--- config.mk ---
export PLATFORM = ihp-sg13g2
export DESIGN_NAME = cnn_layer_seq
export DESIGN_NICKNAME = d
export VERILOG_FILES = /design/src/rtl/cnn_seq_pkg.sv /design/src/rtl/cnn_layer_seq_timer.sv /design/src/rtl/cnn_layer_seq.sv
export SDC_FILE = /design/constraint.sdc
export NUM_CORES = 1
export LEC_CHECK = 0
export BUFFER_PORTS_ARGS = -buffer_cell sg13g2_buf_1
export CELL_PAD_IN_SITES_DETAIL_PLACEMENT = 0
export CELL_PAD_IN_SITES_GLOBAL_PLACEMENT = 1
export CORE_MARGIN = 22
export CORE_UTILIZATION = 42
export DETAILED_ROUTE_END_ITERATION = 16
export PLACE_DENSITY_LB_ADDON = 0.1
export SLEW_MARGIN = 10
export SYNTH_ARGS = -nofsm -noshare
export SYNTH_HDL_FRONTEND = slang
export SYNTH_SLANG_ARGS = --single-unit
--- constraint.sdc ---
create_clock -name clk -period 1.55 [get_ports clk]
set_input_delay 0.2325 -clock clk [delete_from_list [all_inputs] [get_ports clk]]
set_output_delay 0.2325 -clock clk [all_outputs]
set_load 0.05 [all_outputs]
--- src/rtl/cnn_seq_pkg.sv ---
// Shared constants for the CNN layer sequencer: FSM state encoding,
// default layer count and the canonical layer indices.
package cnn_seq_pkg;

  // Sequencer state encoding
  localparam logic [2:0] IDLE  = 3'd0;
  localparam logic [2:0] RST   = 3'd1;
  localparam logic [2:0] START = 3'd2;
  localparam logic [2:0] RUN   = 3'd3;
  localparam logic [2:0] DONE  = 3'd4;
  localparam logic [2:0] ERR   = 3'd5;

  // Default number of layer engines and their execution-order indices
  localparam int DEF_N_LAYERS = 5;
  localparam int L_CONV1      = 0;
  localparam int L_POOL1      = 1;
  localparam int L_CONV2      = 2;
  localparam int L_POOL2      = 3;
  localparam int L_FC         = 4;

endpackage

--- src/rtl/cnn_layer_seq_timer.sv ---
// Loadable up/down counter with a zero terminal flag. The sequencer uses it
// both to count down the soft-reset hold and to count up the RUN watchdog.
module seq_timer #(
  parameter int W = 6
) (
  input  logic         clk,
  input  logic         rst_n,
  input  logic         load_i,
  input  logic [W-1:0] load_val_i,
  input  logic         inc_i,
  input  logic         dec_i,
  output logic [W-1:0] cnt_o,
  output logic         zero_o
);

  logic [W-1:0] cnt_q;
  logic [W-1:0] cnt_d;

  // Load has priority; decrement and increment are never requested together
  always_comb begin
    cnt_d = cnt_q;
    if (load_i) begin
      cnt_d = load_val_i;
    end else if (dec_i) begin
      cnt_d = cnt_q - W'(1);
    end else if (inc_i) begin
      cnt_d = cnt_q + W'(1);
    end
  end

  // Counter register
  always_ff @(posedge clk or negedge rst_n) begin
    if (!rst_n) begin
      cnt_q <= '0;
    end else begin
      cnt_q <= cnt_d;
    end
  end

  assign cnt_o  = cnt_q;
  assign zero_o = (cnt_q == '0);

endmodule

--- src/rtl/cnn_layer_seq.sv ---
// Layer scheduler: for each image, walks the layer engines in ascending
// order, giving each a soft-reset hold, a one-cycle start, then waiting for
// its done under a watchdog. A hung engine parks the sequencer in ERR with
// every engine held in reset until software clears the error.
module cnn_layer_seq
  import cnn_seq_pkg::*;
#(
  parameter int N_LAYERS = DEF_N_LAYERS,
  parameter int RST_CYC  = 10,
  parameter int TIMEOUT  = 1000000,
  parameter int IDX_W    = 3
) (
  input  logic                clk,
  input  logic                rst_n,
  input  logic                frame_start,
  input  logic                err_clr,
  input  logic [N_LAYERS-1:0] layer_done,
  output logic [N_LAYERS-1:0] layer_rst,
  output logic [N_LAYERS-1:0] layer_start,
  output logic [IDX_W-1:0]    cur_layer,
  output logic                busy,
  output logic                frame_done,
  output logic                err,
  output logic [IDX_W-1:0]    err_layer
);

  // The timer must hold both TIMEOUT-1 and RST_CYC-1
  localparam int TW_TO = ($clog2(TIMEOUT) < 1) ? 1 : $clog2(TIMEOUT);
  localparam int TW_RC = ($clog2(RST_CYC) < 1) ? 1 : $clog2(RST_CYC);
  localparam int TW    = (TW_TO > TW_RC) ? TW_TO : TW_RC;

  localparam logic [TW-1:0]    RST_LOAD   = TW'(RST_CYC - 1);
  localparam logic [TW-1:0]    TO_LAST    = TW'(TIMEOUT - 1);
  localparam logic [IDX_W-1:0] LAST_LAYER = IDX_W'(N_LAYERS - 1);

  logic [2:0]          state_q, state_d;
  logic [N_LAYERS-1:0] layer_rst_q, layer_rst_d;
  logic [N_LAYERS-1:0] layer_start_q, layer_start_d;
  logic [IDX_W-1:0]    cur_q, cur_d;
  logic                busy_q, busy_d;
  logic                frame_done_q, frame_done_d;
  logic                err_q, err_d;
  logic [IDX_W-1:0]    err_layer_q, err_layer_d;

  logic                tmr_load, tmr_inc, tmr_dec, tmr_zero;
  logic [TW-1:0]       tmr_val, tmr_cnt;

  logic [IDX_W-1:0]    cur_inc;
  logic [N_LAYERS-1:0] cur_onehot, next_onehot;
  logic                done_cur;

  assign cur_inc = cur_q + IDX_W'(1);

  // One-hot decode of the current and the following layer index
  generate
    for (genvar gi = 0; gi < N_LAYERS; gi++) begin : g_dec
      assign cur_onehot[gi]  = (cur_q == IDX_W'(gi));
      assign next_onehot[gi] = (cur_inc == IDX_W'(gi));
    end
  endgenerate

  // Only the current layer's done is ever looked at
  assign done_cur = |(layer_done & cur_onehot);

  seq_timer #(
    .W (TW)
  ) u_timer (
    .clk        (clk),
    .rst_n      (rst_n),
    .load_i     (tmr_load),
    .load_val_i (tmr_val),
    .inc_i      (tmr_inc),
    .dec_i      (tmr_dec),
    .cnt_o      (tmr_cnt),
    .zero_o     (tmr_zero)
  );

  // Next-state and next-output decode; outputs change on state entry
  always_comb begin
    state_d       = state_q;
    layer_rst_d   = layer_rst_q;
    layer_start_d = '0;
    cur_d         = cur_q;
    busy_d        = busy_q;
    frame_done_d  = 1'b0;
    err_d         = err_q;
    err_layer_d   = err_layer_q;
    tmr_load      = 1'b0;
    tmr_val       = '0;
    tmr_inc       = 1'b0;
    tmr_dec       = 1'b0;

    case (state_q)
      IDLE: begin
        layer_rst_d = '0;
        cur_d       = '0;
        busy_d      = 1'b0;
        if (frame_start) begin
          state_d        = RST;
          layer_rst_d    = '0;
          layer_rst_d[0] = 1'b1;
          busy_d         = 1'b1;
          tmr_load       = 1'b1;
          tmr_val        = RST_LOAD;
        end
      end
      RST: begin
        if (tmr_zero) begin
          state_d       = START;
          layer_rst_d   = '0;
          layer_start_d = cur_onehot;
        end else begin
          tmr_dec = 1'b1;
        end
      end
      START: begin
        state_d  = RUN;
        tmr_load = 1'b1;
        tmr_val  = '0;
      end
      RUN: begin
        if (done_cur) begin
          if (cur_q == LAST_LAYER) begin
            state_d      = DONE;
            frame_done_d = 1'b1;
          end else begin
            state_d     = RST;
            cur_d       = cur_inc;
            layer_rst_d = next_onehot;
            tmr_load    = 1'b1;
            tmr_val     = RST_LOAD;
          end
        end else if (tmr_cnt == TO_LAST) begin
          state_d     = ERR;
          err_d       = 1'b1;
          err_layer_d = cur_q;
          layer_rst_d = '1;
        end else begin
          tmr_inc = 1'b1;
        end
      end
      DONE: begin
        state_d = IDLE;
        busy_d  = 1'b0;
        cur_d   = '0;
      end
      ERR: begin
        layer_rst_d = '1;
        if (err_clr) begin
          state_d     = IDLE;
          err_d       = 1'b0;
          busy_d      = 1'b0;
          layer_rst_d = '0;
          cur_d       = '0;
        end
      end
      default: begin
        state_d = IDLE;
      end
    endcase
  end

  // State and registered outputs; reset holds every engine in soft reset
  always_ff @(posedge clk or negedge rst_n) begin
    if (!rst_n) begin
      state_q       <= IDLE;
      layer_rst_q   <= '1;
      layer_start_q <= '0;
      cur_q         <= '0;
      busy_q        <= 1'b0;
      frame_done_q  <= 1'b0;
      err_q         <= 1'b0;
      err_layer_q   <= '0;
    end else begin
      state_q       <= state_d;
      layer_rst_q   <= layer_rst_d;
      layer_start_q <= layer_start_d;
      cur_q         <= cur_d;
      busy_q        <= busy_d;
      frame_done_q  <= frame_done_d;
      err_q         <= err_d;
      err_layer_q   <= err_layer_d;
    end
  end

  assign layer_rst   = layer_rst_q;
  assign layer_start = layer_start_q;
  assign cur_layer   = cur_q;
  assign busy        = busy_q;
  assign frame_done  = frame_done_q;
  assign err         = err_q;
  assign err_layer   = err_layer_q;

endmodule

* Yosys cells after proc, flatten, opt, wreduce, memory -nomap -nowiden
Cells that the tools add are included.
** Word-level totals
- Logic and storage cells :: 97
- Register bits :: 42
- Bits of input ports :: 9
** Cells by class
- Reductions and logical operators :: 17
- Add/subtract/negate cells :: 3
- Bitwise gates (word level) :: 2
- Eq/ne operators :: 23
- Mux-type cells :: 43
** Operators by type and width (number)
- $mux W20 :: 3
- $mux W5 :: 7
- $mux W3 :: 8
- $add A20 B1 Y20 const B :: 1
- $eq A20 B20 Y1 const B :: 1
- $logic_not A20 Y1 :: 1
- $pmux W5 S4 :: 1
- $sub A20 B1 Y20 const B :: 1
- $eq A3 B2 Y1 const B :: 6
- $reduce_and A4 Y1 :: 4
- $mux W1 :: 15
- $pmux W3 S5 :: 1
- $ne A2 B2 Y1 const B :: 7
- $eq A3 B3 Y1 const B :: 4
- $mux W4 :: 3
- $eq A3 B1 Y1 const B :: 3
- $logic_not A3 Y1 :: 3
- $pmux W3 S3 :: 1
- $reduce_bool A3 Y1 :: 3
- $pmux W4 S2 :: 1
- $ne A3 B3 Y1 const B :: 2
- $pmux W1 S3 :: 2
- $and A5 B5 Y5 :: 1
- $reduce_or A5 Y1 :: 1
- other kinds (8) :: 8

* Longest topological paths before layout
Gate-level depths: netlist of run 1.
- Depth after elaboration :: 8
- Depth in mapped cells :: 9

* Cells and area by module
Synthesis of run 1 repeated with hierarchy kept, for this count alone.
** Unflattened totals
- Cell total of the unflattened synthesis :: 345
- Area, all modules :: 5325.0 sq um
** By module, submodules not included
- seq_timer :: sequential area each 979.8 sq um, area each 3071.6 sq um, cells each 209, times used 1
- cnn_layer_seq :: sequential area each 1077.8 sq um, area each 2253.4 sq um, cells each 136, times used 1

* Worst setup path before layout of run 1
OpenSTA, ideal clock, no wires.
- Kind :: register -> register
- Start point :: reg cur_q[1], in the netlist cur_layer[1]
- End point :: reg u_timer.cnt_q[7], in the netlist u_timer.cnt_o[7]
- Data required time :: 1.431 ns
- Period minus slack after synthesis :: 1.612 ns
- Buffers on the path :: 2
- Path slack :: -0.062 ns
- Cell stages (with the launch flop) :: 10
- Arrival :: 1.493 ns
- Path through :: dfrbpq_1 buf_2 mux2_1 a22oi_1 and4_1 a21oi_2 nor2b_1 buf_2 a21o_1 a21o_1
** Between the ends
- Longest elaborated chain between the ends :: 6
- Elaborated cells between the ends (all ways) :: 14
** RTL lines
- start: declaration :: RTL line cnn_layer_seq.sv:39 : logic [IDX_W-1:0] cur_q, cur_d;
- start signal: assignment :: RTL line cnn_layer_seq.sv:178 : cur_q <= cur_d;
- $eq A3 B1 Y1, or another cell as far along :: RTL line cnn_layer_seq.sv:57 : assign cur_onehot[gi] = (cur_q == IDX_W'(gi));
- $and A5 B5 Y5 :: RTL line cnn_layer_seq.sv:63 : assign done_cur = |(layer_done & cur_onehot);
- $reduce_or A5 Y1 :: RTL line cnn_layer_seq.sv:63
- $mux W1 :: RTL line cnn_layer_seq.sv:122 : if (done_cur) begin
- $pmux W1 S3 / $mux W1 (equally long branches) :: RTL line cnn_layer_seq.sv:93 : case (state_q)
- $reduce_bool A3 Y1 (no line) / $mux W20 (equally long branches)
- end signal: assignment :: RTL line cnn_layer_seq_timer.sv:36 : cnt_q <= cnt_d;
- end: declaration :: RTL line cnn_layer_seq_timer.sv:16 : logic [W-1:0] cnt_q;
Several ways; a longest one is shown, not always the timed one.
A chain may end at the register's enable or synchronous reset.

* Worst setup path after layout of run 1
- Start point :: reg u_timer.cnt_q[3], in the netlist u_timer.cnt_o[3]
- End point :: reg u_timer.cnt_q[7], in the netlist u_timer.cnt_o[7]
** Between the ends
- Longest elaborated chain between the ends :: 5
- Elaborated cells between the ends (all ways) :: 13
** RTL lines
- parallel branches: the longest is 5 deep, another holds $add A20 B1 Y20
Parallel ways; which one is timed is not known. The select of a mux whose other input is x is not followed.

==> impl_metrics.ini, run 1 <==
[outcome]
status = finished clean

[sta]
fmax_mhz = 673
worst_pin_slew_ns = 0.317
fin_crit_ns = 1.49
drv_fanout = 0
rsz0062_at_grt = yes
skew_ns = 0.00558
relSlewSlack = 0.874
fin_crit_sh = 0.959
finalHoldViolCount = 0
holdWs_ns = 0.230
drv_slew = 0
setup_violations = 0

[synthesis]
avgSynthCellArea_sq_um = 14.9
syn-cell-area_sq_um = 4830
synth_cell_types = 32
syn_inst = 324
synthFlopType = dfrbpq_1
seq_area_frac_synth = 0.426
yosys.area.top_type = dfrbpq_1
ys.warnings.count = 1
synth.most_common_cell = dfrbpq_1
synth_seq_cells = 42
synth.top_cells.by_count = dfrbpq_1 (42), o21ai_1 (28), a21oi_1 (27), nor2_1 (25), nand2_1 (22)
synth_area_leaders = dfrbpq_1 (43%), o21ai_1 (5.3%), a21oi_1 (5.1%)
synth_top_cell_area_share = 0.426
syn_nets = 333

[floorplan]
io_pins = 28
taps = 0
die-width_microns = 151
coreArea_sq_um = 11300
start_util = 0.427
die_h_microns = 151
rows = 28
die_area_sq_um = 22900

[placement]
place_congestion = 0.497
hpwl_mm = 8.46
placed_area_sq_um = 5580
port_buffers = 27

[clock_network]
cts_root_buffer = buf_4
clock_latency_ns = 0.23
clkSlewWorstSetupHoldPaths_ns = 0.05
cts_buffers = 9
cts.sinks = 42
hold_buffers = 0
cts_buffer_depth = 2
cts-htree-levels = 3
cts_tree = built

[drt]
routed_wl_mm = 10.4
initialDrtViolationCount = 187
wl_per_cell_microns = 24.3
post_drt_via_cell_ratio = 6.32
ant_nets = 0
drt_pre_antenna_iters = 4
vias = 2713
drc = 0

[global_routing]
grt_pass1_wl_mm = 16.8
grtUsageTotal = 0.0632
first_global_vias = 2761
grt_max_degree = 9
antenna_found_initial = 0
grt_overflow = 0

[critical_path]
rrSetupSlack_ns = 0.06
cp_data_arrival_time_ns = 1.61
critical_path.top_delay_family = simple AND/OR/NAND/NOR gates
cp-end-kind = register
cp_max_fo = 6
crit_required_ns = 1.67
setup.worst_path.start_class = register
crit_buf_inv = 1
critPathMaxStageDelay_ns = 0.23
r2r-start = u_timer.cnt_o[3]$_DFFE_PN0P_
cp-startpoint = u_timer.cnt_o[3]$_DFFE_PN0P_
path_cells = nor4_2, and4_1, a21oi_2, buf_8, nor2_2, a22oi_1, a21o_1, a21o_1
cp_slowest_cell = and4_1
crit_type = reg -> reg
cpMostUsedCell = a21o_1

[min_path]
hp-class = in -> reg
worstHoldStart = err_clr

[finish]
diodes = 0
design_area_sq_um = 5850
drive_gt1_frac = 0.107
num-nets-final = 434
final_util = 0.516
area_growth_pct = 21.0

[flow_run]
cap_violations = 0

[pwr]
p_per_area_nw_per_um2 = 978
power_uw = 5720
vdd_drop_max_uv = 7840
p_leak_uw = 0.366
[worst reg2reg max path: cells and delay by family, from the launching register on]
| family | cells | stage delay (ns) |
|---|---|---|
| AOI/OAI and AO/OA | 4 | 0.46 |
| and+or+nand+nor | 3 | 0.58 |
| DFF | 1 | 0.21 |
| buffers and inverters | 1 | 0.12 |
[sequential cells by signal (all words and copies together) (netlist names)]
signal	flops
busy	1
cur_layer	3
err	1
err_layer	3
frame_done	1
layer_rst	5
layer_start	5
state_q	3
u_timer.cnt_o	20
[timing repair]
item / 4_1_cts / 5_1_grt
setup endpoints to repair: 9 / 19
pin swaps: 0 / 17
resized for setup: 3 / 14
cloned: 0 / 0
setup buffers: 1 / 1
[path summary, 6_finish.rpt]
kind / end / depth (start not counted)
max in group asynchronous: cur_layer[2]$_DFFE_PN0P_ / 3
min in group asynchronous: u_timer.cnt_o[18]$_DFFE_PN0P_ / 1
worst min register to register: err_layer[1]$_DFFE_PN0P_ / 2
worst max register to register: u_timer.cnt_o[7]$_DFFE_PN0P_ / 8
worst max-delay path: u_timer.cnt_o[7]$_DFFE_PN0P_ / 8
worst min-delay path: state_q[2]$_DFFE_PN0P_ / 3
[final cells by class]
cell class	count	area, sq um
clock inverters	6	32.7
inverters	21	114
flip-flops and latches	42	2060
multi-input cells	246	2570
clock buffers	9	131
fillers	682	5480
repair buffers	105	936
[power by group]
part           internal, uW  switching, uW
combinational          1380           1740
sequential             1940            180
clock                   225            261
[cell usage in the layout (no fill, tap or decap), types with 9 or more instances in the layout]
cell type | synthesis | routed
mux2_1 | 11 | 11
buf_1 | 7 | 85
a22oi_1 | 11 | 11
nor2_1 | 25 | 24
buf_4 | 0 | 13
a21oi_1 | 27 | 26
dfrbpq_1 | 42 | 40
nand4_1 | 9 | 9
nand2_1 | 22 | 21
or3_1 | 9 | 9
inv_1 | 21 | 27
o21ai_1 | 28 | 28
a21o_1 | 17 | 16
nor3_1 | 20 | 19
nor4_1 | 11 | 10
[cells by family after synthesis]
group           after synthesis  synth area share
compound gates               88             0.188
xor+xnor                      1           0.00300
buf+inv                      36            0.0492
flops                        42             0.426
mux                          11            0.0413
simple gates                146             0.293
[routing by layer]
| layer | global-route usage | wire (microns) | share of wire | vias up |
|---|---|---|---|---|
| Metal1 | - | - | - | 1415 |
| Metal2 | 0.159 | 5600 | 0.54 | 1243 |
| Metal3 | 0.101 | 4620 | 0.44 | 55 |
| Metal4 | 0 | 203 | 0.019 | 0 |
| Metal5 | 0 | 0 | 0 | - |
[through the flow]
step                      setup TNS, ns  setup slack (ns)  instances
after floorplan                       0            0.0161        324
final                                 0            0.0637        429
after global placement                0            0.0141        412
after global routing             -0.192           -0.0416        429
after detailed placement        -0.0546           -0.0191        412
after CTS                             0            0.0296        428
No activity file was read; power rests on OpenSTA's default activity.
==> run 2, diff against run 1 <==
--- a/config.mk
+++ b/config.mk
@@ -9,10 +9,11 @@
 export CELL_PAD_IN_SITES_DETAIL_PLACEMENT = 0
 export CELL_PAD_IN_SITES_GLOBAL_PLACEMENT = 1
 export CORE_MARGIN = 22
-export CORE_UTILIZATION = 42
+export CORE_UTILIZATION = 43
 export DETAILED_ROUTE_END_ITERATION = 16
 export PLACE_DENSITY_LB_ADDON = 0.1
 export SLEW_MARGIN = 10
 export SYNTH_ARGS = -nofsm -noshare
 export SYNTH_HDL_FRONTEND = slang
+export SYNTH_HIERARCHICAL = 1
 export SYNTH_SLANG_ARGS = --single-unit
==> run 2 against run 1 <==
Effect of this change: the run now ends with negative setup slack unresolved; clock skew grew 0.0079 ns; synthesized cell count grew 6.5%; setup slack lost 0.32 ns; register-to-register slack lost 0.32 ns; clock-buffer cell count grew 1; largest cell class unchanged; highest routed layer unchanged.
==> impl_metrics.ini, run 2 <==
[outcome]
status = complete, but fails checks
violations = negative setup slack

[clock_network]
cts_buffers = 9
clock_latency_ns = 0.24
cts_buffer_depth = 2
hold_buffers = 0
cts_tree = built
cts_root_buffer = buf_4
clkSlewWorstSetupHoldPaths_ns = 0.06
cts.sinks = 42
cts-htree-levels = 3

[finish]
diodes = 0
finalNonFillerCells = 513
mostFrequentLayoutCells = buf_1 (128), o21ai_1 (34), dfrbpq_1 (34), nand2_1 (33), inv_1 (20)
design_area_sq_um = 6700
drive_gt1_frac = 0.162
largest_reg_flops = 20
final_common_cell = buf_1
fill_cells = 724
area_growth_pct = 25.9
num-nets-final = 517

[placement]
dp.cells = 475
placed_area_sq_um = 6190
port_buffers = 27
place_congestion = 0.476
hpwl_mm = 9.13
dp_slack_ns = -0.241

[synthesis]
syn_inst = 345
synthFlopType = dfrbpq_1
synth_cell_types = 45
synth_top_cell_area_share = 0.386
syn-cell-area_sq_um = 5330
synth_area_leaders = dfrbpq_1 (39%), mux2_1 (5.8%), o21ai_1 (5.8%)
synth_seq_cells = 42
synth.top_cells.by_count = dfrbpq_1 (42), nand2_1 (35), o21ai_1 (34), nor2_1 (23), mux2_1 (17)
ys.warnings.count = 4
yosys.area.top_type = dfrbpq_1
synth.most_common_cell = dfrbpq_1
seq_area_frac_synth = 0.386
avgSynthCellArea_sq_um = 15.4

[critical_path]
cpMostUsedCell = nor4_2
cp_slowest_cell = a221oi_1
cp_data_arrival_time_ns = 1.93
critPathMaxStageDelay_ns = 0.26
crit_type = reg -> reg
setup.worst_path.start_class = register
cp_max_fo = 6
path_cells = nor4_2, nand2b_2, nor4_2, nor4_2, buf_2, nor2b_2, nand4_1, a221oi_1, mux2_1, xor2_1, o21ai_1
crit_required_ns = 1.67
cp-end-kind = register

[sta]
fin_crit_ns = 1.81
relSlewSlack = 0.889
finalHoldViolCount = 0
holdWs_ns = 0.204
drv_fanout = 0
setup_tns_ns = -2.38
fmax_mhz = 553
setup_ws_ns = -0.258
skew_ns = 0.0135
setup_violations = 18
rsz0062_at_grt = yes
worst_pin_slew_ns = 0.278
drv_slew = 0
fin_crit_sh = 1.17

[flow_run]
cap_violations = 0

[global_routing]
first_global_vias = 2963
grt_pass1_wl_mm = 18.7
antenna_found_initial = 0
grtUsageTotal = 0.0693
grt_max_degree = 9
metal3_usage = 0.0969
use_metal4 = 0.00345
gr-usage-metal2 = 0.189
top_usage_layer = Metal2
grt_overflow = 0

[pwr]
vdd_drop_max_uv = 15000
p_leak_uw = 0.366
p_per_area_nw_per_um2 = 709

[drt]
routed_wl_mm = 12.1
wl_per_cell_microns = 23.5
drt_pre_antenna_iters = 4
post_drt_via_cell_ratio = 5.92
vias = 3037
ant_nets = 0
initialDrtViolationCount = 202
drc = 0

[min_path]
hp-class = in -> reg

[floorplan]
rows = 29
die_area_sq_um = 24100
die_h_microns = 155
die-width_microns = 155
start_util = 0.438
taps = 0
coreArea_sq_um = 12200
io_pins = 28
## run 2: cell types whose count changed after synthesis, sizes merged, moves of 8 or more
cell	before	now
xnor2	1	13
mux2	11	19
nor3	20	7
nand2	23	37
a21oi	29	10
a21o	17	3
## run 2: worst max-delay path, delay by kind of cell, from the launching register on
family | cells | cell delay [ns]
compound gates | 2 | 0.34
mux | 1 | 0.22
flops | 1 | 0.20
simple gates | 6 | 0.71
xor+xnor | 1 | 0.10
buf+inv | 1 | 0.11
## run 2: routing by layer
layer / up-vias / wire [microns]
Metal1: 1562 / -
Metal2: 1363 / 6380
Metal3: 112 / 4900
Metal4: 0 / 803
Metal5: - / 0
## run 2: timing repair
item                                    CTS  global route
gates resized for setup                  24            21
pin swaps                                16            14
endpoints found under the setup margin   19            24
gates cloned                              0             0
setup buffers                            30             7
## run 2: logic make-up (layout without fill, tap and decap cells)
group           after synthesis  after routing  synth area share
buf+inv                      34            185            0.0736
xor+xnor                     20             20            0.0545
flops                        42             42             0.386
mux                          19             19            0.0654
compound gates               57             57             0.106
simple gates                172            172             0.313
other cells                   1             18           0.00136
## run 2: metrics by stage
| step | power [uW] | util |
|---|---|---|
| 2_1_floorplan | 3440 | - |
| 3_3_place_gp | 3990 | 0.509 |
| 3_5_place_dp | 3990 | 0.509 |
| 4_1_cts | 4670 | 0.546 |
| 5_1_grt | 5050 | 0.552 |
| 6_report | 4760 | 0.552 |
## run 2: worst paths after layout
check	from	endpoint	slack, ns	cells after the start
max	u_timer/cnt_o[12]$_DFFE_PN0P_	u_timer/cnt_o[13]$_DFFE_PN0P_	-0.26	11
min	frame_start	busy$_DFFE_PN0P_	0.20	3
max reg2reg	u_timer/cnt_o[12]$_DFFE_PN0P_	u_timer/cnt_o[13]$_DFFE_PN0P_	-0.26	11
min reg2reg	busy$_DFFE_PN0P_	busy$_DFFE_PN0P_	0.30	2
max in group asynchronous	rst_n	cur_layer[1]$_DFFE_PN0P_	0.84	3
min in group asynchronous	rst_n	u_timer/cnt_o[9]$_DFFE_PN0P_	0.32	1
## run 2: layout make-up
cell class,instances,area [sq um],area share
Tie cell,18,131,0.0195
Timing Repair Buffer,154,1260,0.189
Inverter,15,83.5,0.0124
Clock buffer,10,138,0.0206
Multi-Input combinational cell,268,2980,0.445
Clock inverter,6,32.7,0.00487
Sequential cell,42,2070,0.309
## run 2: power by group
group          total, uW  internal (uW)  switching [uW]
sequential          2060           1950             110
combinational       2180            965            1210
clock                517            233             284
